$ cat src/rtl/dvfs_pstate_ctrl.sv
// dvfs_pstate_ctrl: P-state governor with hysteresis/dwell filtering and a
// voltage/frequency sequencer that talks to the regulator over v_req/v_ack.
// Raising the P-state moves the voltage first and then the frequency. Lowering
// it moves the frequency first and then the voltage, so f_sel never runs ahead
// of an acknowledged voltage.
module dvfs_pstate_ctrl #(
    parameter int LOAD_W      = 8,
    parameter int UP_THRESH   = 192,
    parameter int DOWN_THRESH = 64,
    parameter int DWELL       = 16,
    parameter int ACK_TIMEOUT = 1023
) (
    input  logic              clk,
    input  logic              rst,
    input  logic              load_valid,
    input  logic [LOAD_W-1:0] load,
    input  logic              force_en,
    input  logic [1:0]        force_pstate,
    input  logic              v_ack,
    output logic              v_req,
    output logic [1:0]        v_target,
    output logic [1:0]        f_sel,
    output logic [1:0]        pstate,
    output logic              busy,
    output logic              fault
);

    localparam int CNT_W = $clog2(DWELL + 1);
    localparam int TO_W  = $clog2(ACK_TIMEOUT + 1);
    localparam logic [LOAD_W-1:0] UP_LVL  = LOAD_W'(UP_THRESH);
    localparam logic [LOAD_W-1:0] DN_LVL  = LOAD_W'(DOWN_THRESH);
    localparam logic [CNT_W-1:0]  CNT_MAX = CNT_W'(DWELL);
    localparam logic [TO_W-1:0]   TO_LAST = TO_W'(ACK_TIMEOUT - 1);

    typedef enum logic [2:0] {
        IDLE = 3'd0,
        V_UP = 3'd1,
        F_UP = 3'd2,
        F_DN = 3'd3,
        V_DN = 3'd4
    } state_t;

    state_t           state, state_nx;
    logic [CNT_W-1:0] up_cnt, up_nx;
    logic [CNT_W-1:0] dn_cnt, dn_nx;
    logic [TO_W-1:0]  to_cnt, to_nx;
    logic [1:0]       target, target_nx;
    logic             v_req_nx;
    logic [1:0]       v_target_nx;
    logic [1:0]       f_sel_nx;
    logic [1:0]       pstate_nx;
    logic             fault_nx;
    logic             go;
    logic             is_high;
    logic             is_low;

    // Next-state logic: sample filtering and step decisions in IDLE, and the
    // voltage/frequency ordering plus ack timeout while a change is in flight.
    always_comb begin
        state_nx    = state;
        up_nx       = up_cnt;
        dn_nx       = dn_cnt;
        to_nx       = to_cnt;
        target_nx   = target;
        v_req_nx    = v_req;
        v_target_nx = v_target;
        f_sel_nx    = f_sel;
        pstate_nx   = pstate;
        fault_nx    = fault;
        go          = 1'b0;
        is_high     = (load >= UP_LVL);
        is_low      = (load <= DN_LVL);

        case (state)
            IDLE: begin
                to_nx = '0;
                if (force_en) begin
                    if (force_pstate != pstate) begin
                        go        = 1'b1;
                        target_nx = force_pstate;
                    end
                end else if (up_cnt == CNT_MAX && pstate != 2'd3) begin
                    go        = 1'b1;
                    target_nx = pstate + 2'd1;
                end else if (dn_cnt == CNT_MAX && pstate != 2'd0) begin
                    go        = 1'b1;
                    target_nx = pstate - 2'd1;
                end else if (load_valid) begin
                    if (is_high) begin
                        if (up_cnt != CNT_MAX) up_nx = up_cnt + 1'b1;
                        dn_nx = '0;
                    end else if (is_low) begin
                        if (dn_cnt != CNT_MAX) dn_nx = dn_cnt + 1'b1;
                        up_nx = '0;
                    end else begin
                        up_nx = '0;
                        dn_nx = '0;
                    end
                end
                if (go) begin
                    up_nx = '0;
                    dn_nx = '0;
                    if (target_nx > pstate) begin
                        state_nx    = V_UP;
                        v_req_nx    = 1'b1;
                        v_target_nx = target_nx;
                    end else begin
                        state_nx = F_DN;
                    end
                end
            end
            V_UP: begin
                if (v_ack) begin
                    v_req_nx = 1'b0;
                    state_nx = F_UP;
                end else if (to_cnt == TO_LAST) begin
                    v_req_nx = 1'b0;
                    fault_nx = 1'b1;
                    state_nx = IDLE;
                end else begin
                    to_nx = to_cnt + 1'b1;
                end
            end
            F_UP: begin
                f_sel_nx  = target;
                pstate_nx = target;
                state_nx  = IDLE;
            end
            F_DN: begin
                f_sel_nx    = target;
                v_req_nx    = 1'b1;
                v_target_nx = target;
                to_nx       = '0;
                state_nx    = V_DN;
            end
            V_DN: begin
                if (v_ack) begin
                    pstate_nx = target;
                    v_req_nx  = 1'b0;
                    state_nx  = IDLE;
                end else if (to_cnt == TO_LAST) begin
                    pstate_nx = target;
                    v_req_nx  = 1'b0;
                    fault_nx  = 1'b1;
                    state_nx  = IDLE;
                end else begin
                    to_nx = to_cnt + 1'b1;
                end
            end
            default: begin
                state_nx = IDLE;
            end
        endcase
    end

    // State and output registers; reset drops everything to zero immediately.
    always_ff @(posedge clk) begin
        if (rst) begin
            state    <= IDLE;
            up_cnt   <= '0;
            dn_cnt   <= '0;
            to_cnt   <= '0;
            target   <= '0;
            v_req    <= 1'b0;
            v_target <= '0;
            f_sel    <= '0;
            pstate   <= '0;
            busy     <= 1'b0;
            fault    <= 1'b0;
        end else begin
            state    <= state_nx;
            up_cnt   <= up_nx;
            dn_cnt   <= dn_nx;
            to_cnt   <= to_nx;
            target   <= target_nx;
            v_req    <= v_req_nx;
            v_target <= v_target_nx;
            f_sel    <= f_sel_nx;
            pstate   <= pstate_nx;
            busy     <= (state_nx != IDLE);
            fault    <= fault_nx;
        end
    end

endmodule

$ cat config.mk
export PLATFORM = ihp-sg13g2
export DESIGN_NAME = dvfs_pstate_ctrl
export DESIGN_NICKNAME = d
export VERILOG_FILES = /design/src/rtl/dvfs_pstate_ctrl.sv
export SDC_FILE = /design/constraint.sdc
export NUM_CORES = 1
export LEC_CHECK = 0
export ABC_AREA = 1
export BUFFER_PORTS_ARGS = -buffer_cell sg13g2_buf_4
export CORE_MARGIN = 20
export CORE_UTILIZATION = 40
export DETAILED_ROUTE_END_ITERATION = 10
export GPL_TIMING_DRIVEN = 0
export HOLD_SLACK_MARGIN = 0.08
export MAX_ROUTING_LAYER = Metal4
export PLACE_DENSITY = 0.6
export SLEW_MARGIN = 40
export SYNTH_ARGS = -nofsm -noshare
export SYNTH_HDL_FRONTEND = slang
export SYNTH_SLANG_ARGS = --single-unit
$ cat constraint.sdc
create_clock -name clk -period 2.1 [get_ports clk]
set_clock_uncertainty 0.1 [all_clocks]
set_input_delay 0.42 -clock clk [delete_from_list [all_inputs] [get_ports clk]]
set_output_delay 0.42 -clock clk [all_outputs]
set_load 0.01 [all_outputs]
# Word-level counts from Yosys, hierarchy flattened
# Cells that the tools add are included.
[totals]
ff_bits = 34
latchBits = 0
mem_bits_rw = 0
mem_bits_ro = 0
wordCells = 107
memories = 0
[classes]
addsub = 5
multipliers = 0
div = 0
magnitude_cmp = 3
n_eq_ne = 22
shifts = 0
muxes = 45
bitwise = 1
reduce_logical = 20
[ops]
columns = ["cell", "count"]
rows = [
  ["$mux 5", 15],
  ["$mux 10", 2],
  ["$mux 2", 10],
  ["$pmux 10 s2", 1],
  ["$mux 3", 4],
  ["$pmux 3 s4", 1],
  ["$reduce_and 6->1", 2],
  ["$add 10x1->10 const B", 1],
  ["$add 5x1->5 const B", 2],
  ["$eq 10x10->1 const B", 1],
  ["$eq 5x5->1 const B", 2],
  ["$ne 2x2->1 const B", 5],
  ["$ne 5x5->1 const B", 2],
  ["$reduce_bool 2->1", 5],
  ["$mux 1", 9],
  ["$reduce_and 3->1", 3],
  ["$ge 8x8->1 const B", 1],
  ["$le 8x7->1 const B", 1],
  ["$pmux 2 s2", 2],
  ["$eq 3x2->1 const B", 2],
  ["$ne 2x1->1 const B", 3],
  ["$ne 3x1->1 const B", 2],
  ["$reduce_bool 3->1", 2],
  ["$reduce_or 2->1", 3],
  ["14 further kinds", 15],
]

# Logic depth before layout (Yosys ltp)
[logic_depth]
depth_word = 11
depth_mapped = 15
ltp_nobuf = 15

# Worst setup path before layout
# OpenSTA, ideal clock, no wires.
[synth_timing]
path_type = "input to register"
from = "input port force_pstate[0]"
to = "register up_cnt[4]"
setup_ns = 0.116
t_arrival_ns = 1.229
t_required_ns = 1.884
slack_ns = 0.655
cell_stages = 10
cell_sequence = "xnor2_1 nand3_1 nand2_2 nand3_1 inv_2 nand2_1 nand2_2 a21oi_1 a21oi_1 and2_1"
[synth_between]
elab_chain_len = 6
word_cells_on_any_way = 11
[synth_lines]
columns = ["item", "line_no", "source"]
rows = [
  ["from (decl)", "18", "input logic [1:0] force_pstate,"],
  ["$ne 2x2->1 *", "78", "if (force_pstate != pstate) begin"],
  ["$mux 1 *", "78", ""],
  ["$mux 1 *", "77", "if (force_en) begin"],
  ["$mux 1 *", "74", "case (state)"],
  ["$ne 3x1->1 (no source line) (tied with other cells)", "--", ""],
  ["$reduce_and 6->1 (no source line)", "--", ""],
  ["to (signal assigned)", "172", "up_cnt <= up_nx;"],
  ["to (decl)", "44", "logic [CNT_W-1:0] up_cnt, up_nx;"],
]
# Every way passes the cells marked *; elsewhere a longest branch is shown, timed or not. The select of a mux whose other input is x is not followed.
# A chain may end at the register's enable or synchronous reset.

# Worst setup path in the final report
[layout_timing]
from = "register pstate[1]"
to = "register v_target[0]"
[layout_between]
elab_chain_len = 9
word_cells_on_any_way = 24
[layout_lines]
columns = ["item", "line_no", "source"]
rows = [
  ["from (decl)", "23", "output logic [1:0] pstate,"],
  ["from (signal assigned)", "179", "pstate <= pstate_nx;"],
  ["branches (longest 9 deep; another with $sub 2x1->2)", "--", ""],
  ["to (signal assigned)", "177", "v_target <= v_target_nx;"],
  ["to (decl)", "21", "output logic [1:0] v_target,"],
]
# Parallel ways; which one is timed is not known. The select of a mux whose other input is x is not followed.

==> results by group <==
Logic synthesis
  • Largest family of logic cells by synthesized area: simple AND/OR/NAND/NOR gates
  • Mux cell area share after synthesis: 0%
  • Fraction of synthesized cell area in xor and xnor cells: slightly above 2%
  • Synthesized cell area: 3550 um2
  • Seq cells post-synth: 34
  • Leading area contributor after synthesis: dfrbpq_1
  • Yosys Warn Count: 1
  • Sequential fraction of the synthesis area: 46.9%
  • Synth Instances: 267
  • Simple-gate share of the synthesized area: 30.9%
  • Area contributors post-synth: dfrbpq_1, nand2_1, a21oi_1
  • Top cells by count, synth: inv_1, nand2_1, dfrbpq_1
  • Dominant synthesized flop cell: dfrbpq_1
  • Synth cell types: 23
  • Compound-gate portion of the synthesized area: between 10% and 20%
  • Yosys top cell area share: ~47%
  • Mean area per synthesized cell: 13.3 um2

Critical path
  • CP max-delay cell: dfrbpq_1
  • Flop-to-flop setup slack: 0.50 ns
  • Worst setup EP type: flip-flop
  • Req. time, crit path: approximately 2.1 ns
  • CP top delay family: simple AND/OR/NAND/NOR gates
  • Critical Path AT: ~1.6 ns
  • Crit-path max FO: 6
  • Buffers & Inverters on Critical Path: 0
  • CP Depth: 14
  • Worst Setup Start Kind: flip-flop
  • Top cell by count, worst path: nand2_1
  • Biggest cell delay along the critical path: between 0.2 and 0.3 ns
  • Critical path, cell by cell: nand2_1 > nand4_1 > nand3_1 > nand2_2 > nand2_1 > nand2_1 > nand2_1 > nand2_1 > nand2_1 > nand2_2 > nand2_1 > nand2_1 > nand2_1 > nor2b_1
  • Critical Setup Path Class: flip-flop to flip-flop
  • Worst r2r path cells: 14

Routing
  • Vias: between 1,500 and 2,000
  • Metal4 wire length: ~19 um
  • DRT Metal2 WL: 3210 um
  • Post-DRT Antenna Nets: 0
  • WL final: roughly 6000 um
  • # DRC: 0
  • Metal3 wire len: 2740 um
  • WL/cell: 17.5 um
  • Mean number of vias per cell: 5.06
  • DRT Pass-1 Iters: 4
  • 1st-iter DRT viols: 59

Clocking
  • Setup bufs post-CTS: 0
  • Clk slew on worst S/H paths: 0.04 ns
  • CTS root buffer: buf_4
  • CTS tree: done
  • Cts bufs inserted: 9
  • Hold bufs inserted after CTS: 0
  • Deepest clock path buffer count: 2
  • Worst skew pair latency: 0.22 ns
  • CTS Sinks: 34
  • Htree depth: 3
  • Gates resized, CTS repair: 0

Timing
  • Pins over their fanout limit: 0
  • Slew @ Worst Pin: 0.212 ns
  • Slew Limit Fails: 0
  • Final worst path period share: about three quarters
  • Slew headroom: 91.5%
  • Final Critical Period: 1.60 ns
  • Setup total negative slack: 0 ns
  • RSZ-0062 raised after global routing: no
  • Fmax: 0.626 GHz
  • Final Hold Viols: 0
  • Final setup fails: 0

Floorplanning
  • DIE AREA: 18,000 um2
  • FP Rows: 24
  • Core Region: between 8000 and 9000 um2
  • Tap cell count: 0
  • Initial Util: a little over two fifths
  • Chip Height: approximately 130 um
  • Die width: 134 um
  • Top-level I/O count: 24

Cells and area
  • Nets@finish: 352
  • Util after Layout: 50.5%
  • Fraction of layout cells with a size suffix above 1: 15.0%
  • Area growth syn-to-layout: 21.3%
  • Ant diodes: 0

Place
  • I/O Buffers: 23
  • GPL Wtd Cong: 0.565
  • Hpwl dp: between 4000 and 5000 um

Global routing
  • First-pass GRT wire length: around 10,000 um
  • Vias in the first global route: 1,855
  • Pin count of the biggest net entering global routing: 9
  • Initial antenna violation count: 0
  • Total Routing Usage GR: 7.02%
  • GR Overflow Total: 0

Power
  • Power density over the cells: 375 nW/um2
  • Worst VDD drop: 3.82 mV
  • Leakage: 275 nW

Job
  • Max cap viols: 0

Worst hold path
  • Hold depth: 2
  • Hold crit path type: flip-flop to flip-flop

Outcome
  • Status: completed
## area by class of cell
type | instances | area, um2
Buffer | 1 | 7.26
Inverter | 51 | 290
Timing Repair Buffer | 26 | 356
Tie cell | 34 | 247
Clock inverter | 6 | 32.7
Sequential cell | 34 | 1670
Multi-Input combinational cell | 180 | 1580
Clock buffer | 9 | 131
Fill cell | 536 | 4220
## layer usage
layer | up-vias | part of all wire, % | global-route usage (%)
Metal3 | 6 | 46 | 8.38
Metal1 | 986 | - | -
Metal5 | - | 0 | -
Metal2 | 734 | 54 | 12.2
Metal4 | 0 | 0.32 | 0
## final timing paths
check | start | end
setup / recovery | pstate[1] | v_target[0]
hold / removal | to_cnt[1] | to_cnt[1]
setup reg to reg | pstate[1] | v_target[0]
hold reg to reg | to_cnt[1] | to_cnt[1]
## metrics by stage
| step | instances | hold slack, ns | total power (W) | cell area, um2 | setup slack, ns |
|---|---|---|---|---|---|
| after global placement | 323 | 0.180 | 0.00129 | 4130 | 0.420 |
| final | 341 | 0.190 | 0.00162 | 4310 | 0.504 |
| after detailed placement | 326 | 0.181 | 0.00130 | 4150 | 0.398 |
| after global routing | 341 | 0.208 | 0.00170 | 4310 | 0.318 |
| after floorplan | 300 | 0.164 | 0.00119 | 3790 | 0.655 |
| after CTS | 341 | 0.194 | 0.00163 | 4310 | 0.489 |
## report_power, final
part	internal (W)	total (W)	switching, W
logic	0.000121	0.000290	0.000169
clock network	0.000166	0.000329	0.000163
registers	0.000963	0.000998	0.0000350
## cell families after synthesis
kind of cell	count (synthesis)
buf+inv	52
other cells	1
flops	34
xor+xnor	5
simple gates	130
compound gates	45
## worst register-to-register path, stage delays in order (launching register included)
cell	delay (ns)
dfrbpq_1	0.25
nand2_1	0.11
nand4_1	0.09
nand3_1	0.18
nand2_2	0.12
nand2_1	0.07
nand2_1	0.08
nand2_1	0.06
nand2_1	0.04
nand2_1	0.09
nand2_2	0.08
nand2_1	0.06
nand2_1	0.04
nand2_1	0.04
nor2b_1	0.05
## registers in the layout, indices dropped and copies added, names as in the netlist
name,cells
busy,1
dn_cnt,5
f_sel,2
fault,1
pstate,2
state,3
target,2
to_cnt,10
up_cnt,5
v_req,1
v_target,2
## placed cells by master, fill, tap and decap left out, drive strengths merged
cell    count
nand2      47
a22oi       2
nand3b      3
and3        1
nor4        3
xnor2       5
o21ai      15
and2        1
buf        36
inv        57
nand3      12
nand2b      3
nor3       20
nand4       1
dfrbpq     34
nor2b       2
a21oi      28
tiehi      34
nor2       37
Power figures use the tool's default switching activity.
